==> src/rtl/gf_nb_frob_seq_if.sv <==
// Operand/result handshake bundle for the normal-basis Frobenius engine.
// The master side presents operands and consumes results; the slave side is the engine.
interface gf_nb_frob_seq_if #(
    parameter int N  = 8,
    parameter int KW = $clog2(N) + 1
);
    logic          in_valid;
    logic          in_ready;
    logic [N-1:0]  A;
    logic [KW-1:0] K;
    logic          out_valid;
    logic          out_ready;
    logic [N-1:0]  Q;
    logic          busy;

    modport master (
        output in_valid, A, K, out_ready,
        input  in_ready, out_valid, Q, busy
    );

    modport slave (
        input  in_valid, A, K, out_ready,
        output in_ready, out_valid, Q, busy
    );
endinterface

==> src/rtl/gf_nb_frob_seq.sv <==
// Sequential Frobenius power A^(2^K) over GF(2^N) in normal basis.
// Each squaring is a left rotation, so the engine rotates at most STEP positions per cycle.
module gf_nb_frob_seq #(
    parameter int N    = 8,
    parameter int STEP = 1,
    parameter int KW   = $clog2(N) + 1
) (
    input  logic             clk,
    input  logic             rst,
    gf_nb_frob_seq_if.slave  bus
);
    typedef enum logic [1:0] {
        ST_IDLE = 2'd0,
        ST_RUN  = 2'd1,
        ST_DONE = 2'd2
    } state_e;

    localparam logic [KW-1:0] STEP_W = KW'(STEP);

    state_e        state_q, state_d;
    logic [KW-1:0] rem_q, rem_d;
    logic [N-1:0]  data_q, data_d;
    logic [N-1:0]  q_q, q_d;
    logic [KW-1:0] step_s;
    logic [KW-1:0] k_mod_s;

    // Restoring reduction of K by N; works for any N, collapses to a mask for powers of two.
    function automatic logic [KW-1:0] mod_n(input logic [KW-1:0] k);
        logic [2*KW-1:0] acc;
        logic [2*KW-1:0] sub;
        acc = {{KW{1'b0}}, k};
        for (int i = KW - 1; i >= 0; i--) begin
            sub = (2*KW)'(N) << i;
            acc = (acc >= sub) ? (acc - sub) : acc;
        end
        return acc[KW-1:0];
    endfunction

    function automatic logic [N-1:0] rotl(input logic [N-1:0] d, input logic [KW-1:0] s);
        logic [2*N-1:0] w;
        w = {d, d} << s;
        return w[2*N-1:N];
    endfunction

    // Next-state, rotation datapath and result capture.
    always_comb begin
        state_d = state_q;
        rem_d   = rem_q;
        data_d  = data_q;
        k_mod_s = mod_n(bus.K);
        step_s  = (rem_q < STEP_W) ? rem_q : STEP_W;
        case (state_q)
            ST_IDLE: begin
                if (bus.in_valid) begin
                    data_d  = bus.A;
                    rem_d   = k_mod_s;
                    state_d = (k_mod_s == {KW{1'b0}}) ? ST_DONE : ST_RUN;
                end else begin
                    state_d = ST_IDLE;
                end
            end
            ST_RUN: begin
                data_d = rotl(data_q, step_s);
                rem_d  = rem_q - step_s;
                if (rem_q == step_s) begin
                    state_d = ST_DONE;
                end else begin
                    state_d = ST_RUN;
                end
            end
            ST_DONE: begin
                if (bus.out_ready) begin
                    state_d = ST_IDLE;
                end else begin
                    state_d = ST_DONE;
                end
            end
            default: begin
                state_d = ST_IDLE;
                rem_d   = {KW{1'b0}};
                data_d  = {N{1'b0}};
            end
        endcase
        // Q tracks the data register so it is already valid on the edge that enters DONE.
        q_d = data_d;
    end

    // State and datapath registers with synchronous reset.
    always_ff @(posedge clk) begin
        if (rst) begin
            state_q <= ST_IDLE;
            rem_q   <= {KW{1'b0}};
            data_q  <= {N{1'b0}};
            q_q     <= {N{1'b0}};
        end else begin
            state_q <= state_d;
            rem_q   <= rem_d;
            data_q  <= data_d;
            q_q     <= q_d;
        end
    end

    assign bus.in_ready  = (state_q == ST_IDLE);
    assign bus.out_valid = (state_q == ST_DONE);
    assign bus.busy      = (state_q != ST_IDLE);
    assign bus.Q         = q_q;
endmodule

==> src/flat_wrapper.sv <==
// flat-port wrapper written by rule: the top's interface ports become plain ports
module gf_nb_frob_seq_flat 
#(
    parameter int N    = 8,
    parameter int STEP = 1,
    parameter int KW   = $clog2(N) + 1
)
  (clk, rst, bus_in_valid, bus_A, bus_K, bus_out_ready, bus_in_ready, bus_out_valid, bus_Q, bus_busy);
  gf_nb_frob_seq_if #(.N(N), .KW(KW)) bus_i ();
  input  logic clk;
  input  logic rst;
  input wire logic [$bits(bus_i.in_valid)-1:0] bus_in_valid;
  input wire logic [$bits(bus_i.A)-1:0] bus_A;
  input wire logic [$bits(bus_i.K)-1:0] bus_K;
  input wire logic [$bits(bus_i.out_ready)-1:0] bus_out_ready;
  output wire logic [$bits(bus_i.in_ready)-1:0] bus_in_ready;
  output wire logic [$bits(bus_i.out_valid)-1:0] bus_out_valid;
  output wire logic [$bits(bus_i.Q)-1:0] bus_Q;
  output wire logic [$bits(bus_i.busy)-1:0] bus_busy;
  assign bus_i.in_valid = bus_in_valid;
  assign bus_i.A = bus_A;
  assign bus_i.K = bus_K;
  assign bus_i.out_ready = bus_out_ready;
  assign bus_in_ready = bus_i.in_ready;
  assign bus_out_valid = bus_i.out_valid;
  assign bus_Q = bus_i.Q;
  assign bus_busy = bus_i.busy;
  gf_nb_frob_seq #(.N(N), .STEP(STEP), .KW(KW)) u_core (.clk(clk), .rst(rst), .bus(bus_i));
endmodule
==> config.mk <==
export PLATFORM = ihp-sg13g2
export DESIGN_NAME = gf_nb_frob_seq_flat
export DESIGN_NICKNAME = d
export VERILOG_FILES = /design/src/rtl/gf_nb_frob_seq_if.sv /design/src/rtl/gf_nb_frob_seq.sv /design/src/flat_wrapper.sv
export SDC_FILE = /design/constraint.sdc
export NUM_CORES = 1
export LEC_CHECK = 0
export BUFFER_PORTS_ARGS = -buffer_cell sg13g2_buf_2
export CAP_MARGIN = 20
export CORE_MARGIN = 22
export CORE_UTILIZATION = 35
export CTS_CLUSTER_SIZE = 5
export DETAILED_ROUTE_END_ITERATION = 7
export PLACE_DENSITY = 0.61
export SYNTH_ARGS = -nofsm -noshare
export SYNTH_HDL_FRONTEND = slang
export SYNTH_SLANG_ARGS = --single-unit
==> constraint.sdc <==
create_clock -name clk -period 1 [get_ports clk]
set_input_delay 0.2 -clock clk [delete_from_list [all_inputs] [get_ports clk]]
set_output_delay 0.2 -clock clk [all_outputs]
set_load 0.01 [all_outputs]
==> run metrics, run 1 <==
status=completed; PnR worst setup slack=between 0.05 and 0.06 ns; first-pass GRT wire length=approximately 5.4 mm; share of cells above drive strength 1=between 20% and 30%; final net count=roughly 170; total power=0.00138 W; # rows=17; post-synthesis average cell area=~16 sq um; Critical Path Start Type=register; CTS tree=built; total gr overflow=0; fmax=~1100 MHz; WS Path Type=register to register; class of the worst hold path=primary input to register; Worst-Skew Late Latency=about 0.18 ns; hold-fix buffers at CTS=0; CP endpoint kind=register; die height=between 100 and 150 um; port bufs=25; synth top area cells=dfrbpq_1 (44%), mux2_1 (11%), nor3_1 (8.2%); register area share after synthesis=around 44%; residual DRC count=0; setup TNS=0 ns; Die ar.=0.0122 sq mm; total CTS buffers=3; first drt pass iteration count=4; mapped cell area=0.00155 sq mm; largest net degree at the start of global routing=9; Die Width=between 100 and 150 um; top cell type's share of synthesized area=between 40% and 50%; WHS Path Cells=2; pre-CTS WS=between 0.06 and 0.07 ns; hold_ws=0.187 ns; WL Metal4=approximately 32 um; Vias/cell=around 5.5; worst-path fanout max=8; data required time of the worst path=about 1.1 ns; worst rel slew slack=between 90% and 100%; Crit path arrival time=between 1 and 1.5 ns; Final Max Slew Viols=0; Starting Density=36.5%; H-tree depth=1; final worst-path cycle share=between 90% and 100%; vias in the first global route=roughly 890; gpl congestion=roughly 0.51; antenna violations before repair=0; DR vias=between 800 and 900; Routed Metal2 length=between 1.5 and 2 mm; warnings from Yosys=1; Initial DRC Count=54; clock transition at the registers of the reported paths=around 0.080 ns; Metal3 routed WL=1.36 mm; clk sinks=14; Post-Syn Instances=100; Routed Antenna Nets=0; area added between synthesis and finish=30.6%; setup violators final=0; routed wire length=3.26 mm; Clock Tree Buf Depth=2; final clock skew=0.00224 ns; VDD IR max=2940 uV; actual slew at the worst max-slew pin=between 0.2 and 0.25 ns; PD cells=approximately 680 mW/mm^2; cell taking the most area after synthesis=dfrbpq_1; # Taps=0; Total GRT Usage=3.92%; Fin. Hold Viols=0; clock root cell=buf_2; Leak Pwr=~150 nW; Top Ports=27; max-fanout violation count=0; WL per Instance=around 21 um; max-cap violations=0; CORE AREA=between 0.004 and 0.005 sq mm; worst reg-to-reg path cell count=5; HPWL after DPL=approximately 2.6 mm; fillers=274; Tmin final=between 0.9 and 1 ns; RSZ-0062 raised after global routing=no; synth unique cells=22; # diodes=0; Yosys reg bits=14
[timing repair]
action,in CTS,in global routing
setup endpoints to repair,0,11
resized for setup,0,4
setup buffers,0,0
endpoints found under the hold margin,0,0
[flip-flops by register name, summed over array words and instances (netlist names)]
| register | count |
|---|---|
| u_core.data_q | 8 |
| u_core.rem_q | 4 |
| u_core.state_q | 2 |
[layout by cell type (no fill, tap or decap)]
| cell | instances |
|---|---|
| buf_2 | 29 |
| tiehi | 14 |
| nor3_1 | 13 |
| or2_1 | 11 |
| nor2_1 | 11 |
| dfrbpq_1 | 11 |
| buf_1 | 10 |
| mux2_1 | 9 |
| a22oi_1 | 9 |
| a21oi_1 | 5 |
| inv_1 | 4 |
| nand2b_1 | 4 |
| o21ai_1 | 4 |
| dfrbpq_2 | 3 |
| nor2b_1 | 2 |
| a221oi_1 | 2 |
| buf_8 | 2 |
| inv_2 | 1 |
| nor2_2 | 1 |
| nor4_2 | 1 |
| nand2_1 | 1 |
| nor3_2 | 1 |
| and2_1 | 1 |
| or3_1 | 1 |
| nand3_1 | 1 |
| buf_4 | 1 |
[cell usage after synthesis]
master,number
dfrbpq_1,14
nor3_1,14
nor2_1,11
or2_1,11
a22oi_1,9
mux2_1,9
a21oi_1,5
inv_1,5
nand2b_1,4
o21ai_1,4
a221oi_1,2
nor2b_1,2
and2_1,1
buf_1,1
buf_2,1
buf_4,1
nand2_1,1
nand3_1,1
nor2_2,1
nor4_2,1
or3_1,1
tiehi,1
[report_power, final]
group          internal, W  switching [W]
Combinational     0.000181       0.000158
Clock            0.0000717       0.000116
Sequential        0.000818      0.0000332
[metal layers]
layer	track usage [%]	vias to the layer above	share of wire, %
Metal5	0	-	0
Metal4	0	0	0.98
Metal3	5.58	8	42
Metal2	10.8	372	57
Metal1	-	456	-
[metrics by stage]
stage / cells / instance area (sq um) / utilization (%)
finish: 152 / 2030 / 47.7
global route: 152 / 2030 / 47.7
global placement: 148 / 1980 / 46.6
detailed placement: 148 / 1980 / 46.6
floorplan: 113 / 1650 / -
CTS: 152 / 2020 / 47.4
[final timing paths]
path | startpoint | end | slack (ns)
max | u_core.rem_q[1] | u_core.data_q[5] | 0.05
max reg2reg | u_core.rem_q[1] | u_core.data_q[5] | 0.05
min | rst | u_core.rem_q[1] | 0.19
min reg2reg | u_core.rem_q[1] | u_core.rem_q[1] | 0.34
[cell families (layout without fill, tap and decap cells)]
family	count (synthesis)	count (layout)	share of synthesized area (%)
AO/OA/AOI/OAI	20	20	13.4
buffers and inverters	8	47	3.73
flip-flops	14	14	44.1
multiplexers	9	9	10.5
other	1	14	0.467
AND/OR/NAND/NOR	48	48	27.8
[area by class of cell]
class | count | area, sq um | share of cell area, %
Sequential cell | 14 | 691 | 34.0
Clock buffer | 4 | 34.5 | 1.70
Inverter | 5 | 29.0 | 1.43
Tie cell | 14 | 102 | 5.00
Timing Repair Buffer | 38 | 363 | 17.9
Multi-Input combinational cell | 77 | 811 | 39.9
[critical path, cell delays in order (launching register included)]
cell	delay, ns
dfrbpq_2	0.22
nor4_2	0.18
buf_8	0.13
mux2_1	0.16
a22oi_1	0.10
nor3_2	0.05
Note: power is estimated with default switching activity, not from simulation.
==> run 2: changes to the inputs <==
Settings changed: ABC_AREA set to 1.
==> run 2 against run 1 <==
Against the previous run:
- worst hold slack got worse by 0.042 ns
- critical path depth rose by 1
- cell count rose by 13%
- die area rose by 3.1%
- global-route usage rose by 0.60 points
- design area fell by 0.80%
- combinational power rose by 6.2%
- largest power group unchanged
- flip-flop and latch count did not move
- worst setup slack improved by 0.038 ns
- via count rose by 17%
- register-to-register slack improved by 0.04 ns
- synthesized cell count rose by 27%
==> run metrics, run 2 <==
status=completed (unchanged); routed wire length=3.81 mm (was 3.26 mm); port bufs=25 (unchanged); register area share after synthesis=42.0% (was 44.1%); Fin. Hold Viols=0 (unchanged); Total GRT Usage=4.52% (was 3.92%); placed insts=168 (was 148); Post-CTS Setup Bufs=0 (unchanged); WHS Path Cells=2 (unchanged); gpl congestion=0.505 (was 0.510); worst rel slew slack=92.5% (was 90.0%); synth top area cells=dfrbpq_1 (42%), a21oi_1 (13%), o21ai_1 (7.8%) (was dfrbpq_1 (44%), mux2_1 (11%), nor3_1 (8.2%)); largest family of logic cells by synthesized area=simple AND/OR/NAND/NOR gates (unchanged); antenna violations before repair=0 (unchanged); clk sinks=14 (unchanged); setup violators final=0 (unchanged); residual DRC count=0 (unchanged); ys flop type=dfrbpq_1 (unchanged); sequential cell fraction of total power=61.8% (about the same); clock root cell=buf_2 (unchanged); hold-fix buffers at CTS=0 (unchanged); CP endpoint kind=register (unchanged); total power=0.00139 W (was 0.00138 W); Leak Pwr=153 nW (was 146 nW); WL per Instance=22.3 um (was 21.5 um); Tmin final=0.908 ns (was 0.946 ns); mapped cell area=0.00163 sq mm (was 0.00155 sq mm); setup TNS=0 ns (unchanged); final std cells w/o fill=171 (was 152); # rows=17 (unchanged); Vias/cell=5.73 (was 5.50); HPWL after DPL=3.15 mm (was 2.64 mm); most frequent cells after synthesis=a21oi_1 (24), inv_1 (17), nand2_1 (15) (was dfrbpq_1 (14), nor3_1 (14), nor2_1 (11), or2_1 (11)); synth unique cells=18 (was 22); actual slew at the worst max-slew pin=0.188 ns (was 0.250 ns); Int Pwr=0.00103 W (was 0.00107 W); clock transition at the registers of the reported paths=0.08 ns (about the same); Worst-Skew Late Latency=0.18 ns (about the same); mux contribution to synthesized area=0% (was 10.5%); first-pass GRT wire length=6.26 mm (was 5.39 mm); Routed Antenna Nets=0 (unchanged); CORE AREA=0.00438 sq mm (was 0.00426 sq mm); post-synthesis average cell area=12.9 sq um (was 15.5 sq um); commonest non-fill, non-tap cell in the layout=buf_2 (unchanged); Final Max Slew Viols=0 (unchanged); Clk pwr share=12.3% (was 13.6%); max-fanout violation count=0 (unchanged); Initial DRC Count=70 (was 54); most frequent cell after synthesis=a21oi_1; warnings from Yosys=1 (unchanged); final net count=189 (was 169); WS Path Type=register to register (unchanged); data required time of the worst path=1.05 ns (was 1.07 ns); DR vias=980 (was 836); class of the worst hold path=primary input to register (unchanged); Metal3 routed WL=1.68 mm (was 1.36 mm); final worst-path cycle share=90.8% (was 94.6%); worst reg-to-reg path cell count=6 (was 5); Yosys reg bits=14 (unchanged); area added between synthesis and finish=23.2% (was 30.6%); cell taking the most area after synthesis=dfrbpq_1 (unchanged); Starting Density=37.3% (was 36.5%); die height=112 um (was 111 um); Routed Metal2 length=2.07 mm (was 1.87 mm); Critical Path Start Type=register (unchanged); # Taps=0 (unchanged); Crit path arrival time=0.96 ns (was 1.01 ns); Die Width=112 um (was 111 um); post-synthesis compound-gate area fraction=22.0% (was 13.4%); NetSw=0.000362 W (was 0.000307 W); vias in the first global route=1021 (was 894); first drt pass iteration count=4 (unchanged); top cell type's share of synthesized area=42.0% (was 44.1%); xor and xnor fraction of the mapped netlist area=0% (unchanged); simple-gate portion of the synthesized area=25.0% (was 27.8%); share of cells above drive strength 1=24.0% (was 25.7%); final clock skew=0.00127 ns (was 0.00224 ns); fmax=1100 MHz (was 1060 MHz); CTS tree=built (unchanged); Most flops, register=u_core.data_q (unchanged); max reg flops=8 (unchanged); H-tree depth=1 (unchanged); Die ar.=0.0126 sq mm (was 0.0122 sq mm); max-cap violations=0 (unchanged); RSZ-0062 raised after global routing=no (unchanged); largest net degree at the start of global routing=9 (unchanged); Top Ports=27 (unchanged); VDD IR max=6800 uV (was 2940 uV); Clock Tree Buf Depth=2 (unchanged); commonest non-fill, non-tap cells in the layout=buf_2 (33), a21oi_1 (24), inv_1 (15) (was buf_2 (29), tiehi (14), nor3_1 (13)); total gr overflow=0 (unchanged); PD cells=690 mW/mm^2 (was 679 mW/mm^2); total CTS buffers=3 (unchanged); Regs by FF count=u_core.data_q: 8 flops, u_core.rem_q: 4 flops, u_core.state_q: 2 flops (unchanged); # diodes=0 (unchanged); Gate power share=25.9% (was 24.6%); Post-Syn Instances=127 (was 100); worst-path fanout max=8 (unchanged); sw frac=26.0% (was 22.3%); WL Metal4=65 um (was 32 um)
-- run 2: changes by cell type in the layout (fill, tap and decap cells not counted), sizes merged, moves of 6 or more --
cell	before	now
a22oi	9	0
inv	5	18
a21oi	5	25
nand4	0	9
or2	11	0
nand2	1	15
nand3	1	11
nor2	12	6
mux2	9	0
o21ai	4	14
nor3	14	4
-- run 2: kinds of logic after synthesis --
group,count (synthesis)
AND/OR/NAND/NOR,47
AO/OA/AOI/OAI,39
other,1
flip-flops,14
buffers and inverters,26
-- run 2: final timing paths --
| check | start | to | slack (ns) |
|---|---|---|---|
| setup reg to reg | u_core.state_q[1] | u_core.data_q[6] | 0.09 |
| setup / recovery | u_core.state_q[1] | u_core.data_q[6] | 0.09 |
| hold / removal | rst | u_core.rem_q[3] | 0.15 |
| hold reg to reg | u_core.rem_q[3] | u_core.rem_q[3] | 0.33 |
-- run 2: metal layers --
metal | vias up | global-route usage (%) | share of wire (%)
Metal3 | 22 | 6.83 | 44
Metal2 | 437 | 11.9 | 54
Metal1 | 517 | - | -
Metal4 | 4 | 0 | 1.7
Metal5 | - | 0 | 0.13
-- run 2: layout make-up --
type	instances	area [sq um]
fillers	294	2370
flip-flops and latches	14	688
repair buffers	36	323
clock buffers	3	27.2
inverters	18	103
tie cells	14	102
multi-input cells	86	771
-- run 2: power groups by stage --
| stage | combinational (W) | clock (W) | sequential [W] |
|---|---|---|---|
| 6_report | 0.000360 | 0.000171 | 0.000859 |
| 5_1_grt | 0.000409 | 0.000206 | 0.000861 |
| 4_1_cts | 0.000353 | 0.000189 | 0.000856 |
| 3_5_place_dp | 0.000352 | 0 | 0.000874 |
| 3_3_place_gp | 0.000338 | 0 | 0.000872 |
| 2_1_floorplan | 0.000225 | 0 | 0.000876 |
-- run 2: repair_timing --
action                                 in CTS  in global routing
endpoints found under the hold margin       0                  0
gates resized for setup                     1                  7
setup endpoints to repair                   1                  4
-- run 2: per-stage QoR --
step / instance area, sq um / util, % / setup slack (ns) / hold slack [ns]
2_1_floorplan: 1730 / - / 0.200 / 0.258
3_3_place_gp: 1970 / 45.0 / 0.131 / 0.294
3_5_place_dp: 1970 / 45.0 / 0.0733 / 0.315
4_1_cts: 2000 / 45.7 / 0.00259 / 0.131
5_1_grt: 2010 / 46.0 / 0.0111 / 0.122
6_report: 2010 / 46.0 / 0.0923 / 0.145
-- run 2: critical path, cell delays in order (launching register included) --
cell and delay, ns:
dfrbpq_1 0.20, inv_1 0.10, a21oi_2 0.09, inv_1 0.09
buf_4 0.15, o21ai_1 0.07, a21oi_1 0.08
==> run 3: changes to the inputs <==
Settings changed: BUFFER_PORTS_ARGS -buffer_cell sg13g2_buf_2 to -buffer_cell sg13g2_buf_4, PLACE_DENSITY 0.61 to 0.59.
Clock period 1 ns to 1.1 ns, I/O delays scaled along.
==> run 3 against run 2 <==
Against the previous run:
- power down 7.2%
- via count down 4.8%
- die area unchanged
- global-route usage down 0.24 points
- cell count down 0.58%
- sequential share of layout area down 2.0 points
- clock skew up 0.0086 ns
==> run metrics, run 3 (same netlist as run 2, synthesis figures left out) <==
worst rel slew slack=88.6% (was 92.5%); CP endpoint kind=primary output (was register); Finished Core Util=48.7% (was 46.0%); # Taps=0 (unchanged); status=completed (unchanged); setup TNS=0 ns (unchanged); Worst path max stage delay=0.24 ns (was 0.20 ns); RSZ-0062 raised after global routing=no (unchanged); final worst-path cycle share=between 90 and 100%; commonest non-fill, non-tap cells in the layout=buf_4 (26), a21oi_1 (24), inv_1 (16) (was buf_2 (33), a21oi_1 (24), inv_1 (15)); most used cell, CP=inv_2 (was inv_1); CTS tree=built (unchanged); start point of the critical path=u_core.state_q[0] (was u_core.state_q[1]); Starting Density=37.3% (unchanged); residual DRC count=0 (unchanged); first drt pass iteration count=3 (was 4); VDD IR max=4400 uV (was 6800 uV); H-tree depth=1 (unchanged); die height=112 um (unchanged); Die Width=112 um (unchanged); Setup crit end=bus_in_ready (was u_core.data_q[6]); antenna violations before repair=0 (unchanged); Fin. Hold Viols=0 (unchanged); Crit path arrival time=0.78 ns (was 0.96 ns); HPWL after DPL=3.01 mm (was 3.15 mm); final net count=188 (was 189); Routed Antenna Nets=0 (unchanged); Clock Tree Buf Depth=2 (unchanged); Metal3 routed WL=1.76 mm (was 1.68 mm); routed wire length=3.66 mm (was 3.81 mm); Total GRT Usage=4.28% (was 4.52%); final std cells w/o fill=170 (was 171); Worst R2R Start=u_core.state_q[0] (was u_core.state_q[1]); hold_ws=0.171 ns (was 0.145 ns); Top Ports=27 (unchanged); Final Max Slew Viols=0 (unchanged); clk sinks=14 (unchanged); # rows=17 (unchanged); max-cap violations=0 (unchanged); Tmin final=~1.0 ns; actual slew at the worst max-slew pin=0.287 ns (was 0.188 ns); WL Metal4=0 um (was 65 um); gpl congestion=0.498 (was 0.505); worst r2r dst=u_core.state_q[1] (was u_core.data_q[6]); class of the worst hold path=primary input to register (unchanged); CORE AREA=0.00438 sq mm (unchanged); commonest non-fill, non-tap cell in the layout=buf_4 (was buf_2); setup violators final=0 (unchanged); worst-path fanout max=7 (was 8); PD cells=605 mW/mm^2 (was 690 mW/mm^2); Reg2Reg Setup Slack=0.13 ns (was 0.09 ns); Worst path slowest cell=dfrbpq_1 (unchanged); fmax=about 1000 MHz; Worst-Skew Late Latency=0.18 ns (about the same); Routed Metal2 length=1.90 mm (was 2.07 mm); CP Cell Sequence=inv_2, nand2_2, inv_2, buf_4 (was inv_1, a21oi_2, inv_1, buf_4, o21ai_1, a21oi_1); Leak Pwr=149 nW (was 153 nW); Most flops, register=u_core.data_q (unchanged); worst reg-to-reg path cell count=6 (unchanged); placed insts=167 (was 168); total CTS buffers=3 (unchanged); data required time of the worst path=0.88 ns (was 1.05 ns); area added between synthesis and finish=30.4% (was 23.2%); total power=0.00129 W (was 0.00139 W); # diodes=0 (unchanged); vias in the first global route=1025 (was 1021); Vias/cell=5.49 (was 5.73); first-pass GRT wire length=6.03 mm (was 6.26 mm); max reg flops=8 (unchanged); clock root cell=buf_2 (unchanged); fillers=280 (was 294); WS Path Type=register to primary output (was register to register); largest net degree at the start of global routing=9 (unchanged); Die ar.=0.0126 sq mm (unchanged); Post-CTS Setup Bufs=0 (unchanged); Initial DRC Count=40 (was 70); share of cells above drive strength 1=20.6% (was 24.0%); Critical Path Start Type=register (unchanged); port bufs=25 (unchanged); WL per Instance=21.6 um (was 22.3 um); DR vias=933 (was 980); final clock skew=0.00991 ns (was 0.00127 ns); total gr overflow=0 (unchanged); max-fanout violation count=0 (unchanged); Regs by FF count=u_core.data_q: 8 flops, u_core.rem_q: 4 flops, u_core.state_q: 2 flops (unchanged); clock transition at the registers of the reported paths=0.09 ns (was 0.08 ns)
[run 3: through the flow]
stage | worst slack [ns] | cell area [sq um]
after CTS | 0.00553 | 2130
final | 0.100 | 2130
after floorplan | 0.300 | 1730
after detailed placement | 0.154 | 2100
after global placement | 0.184 | 2100
after global routing | 0.00374 | 2130
[run 3: critical path: cells and delay by family, from the launching register on]
| family | cells | cell delay (ns) |
|---|---|---|
| AND/OR/NAND/NOR | 1 | 0.09 |
| buffers and inverters | 3 | 0.27 |
| flip-flops | 1 | 0.24 |
[run 3: area by class of cell]
type / instances / area (sq um) / area share (%)
Clock buffer: 3 / 27.2 / 1.28
Multi-Input combinational cell: 86 / 771 / 36.2
Tie cell: 14 / 102 / 4.77
Sequential cell: 14 / 686 / 32.2
Inverter: 18 / 102 / 4.77
Timing Repair Buffer: 35 / 445 / 20.9
[run 3: what timing repair did]
| item | CTS | global route |
|---|---|---|
| gates resized for setup | 0 | 2 |
| hold buffers | 0 | 0 |
| endpoints found under the setup margin | 0 | 2 |
[run 3: metal layers]
metal	vias to the layer above	share of wire [%]	global-route usage, %
Metal5	-	0	0
Metal4	0	0	0
Metal3	0	48	7.35
Metal2	417	52	10.1
Metal1	516	-	-
[run 3: how the worst min path moves through the flow]
stage,startpoint,to,slack [ns],cells past startpoint
detailed placement,u_core.rem_q[3],u_core.rem_q[3],0.29,2
CTS,rst,u_core.rem_q[3],0.16,2
global route,rst,u_core.rem_q[3],0.15,2
finish,rst,u_core.rem_q[3],0.17,2
global placement,u_core.rem_q[3],u_core.rem_q[3],0.29,2
floorplan,u_core.rem_q[3],u_core.rem_q[3],0.27,2
[run 3: where the power goes]
group	internal, W	switching (W)
registers	0.000750	0.0000300
clock network	0.0000553	0.000106
logic	0.000152	0.000197
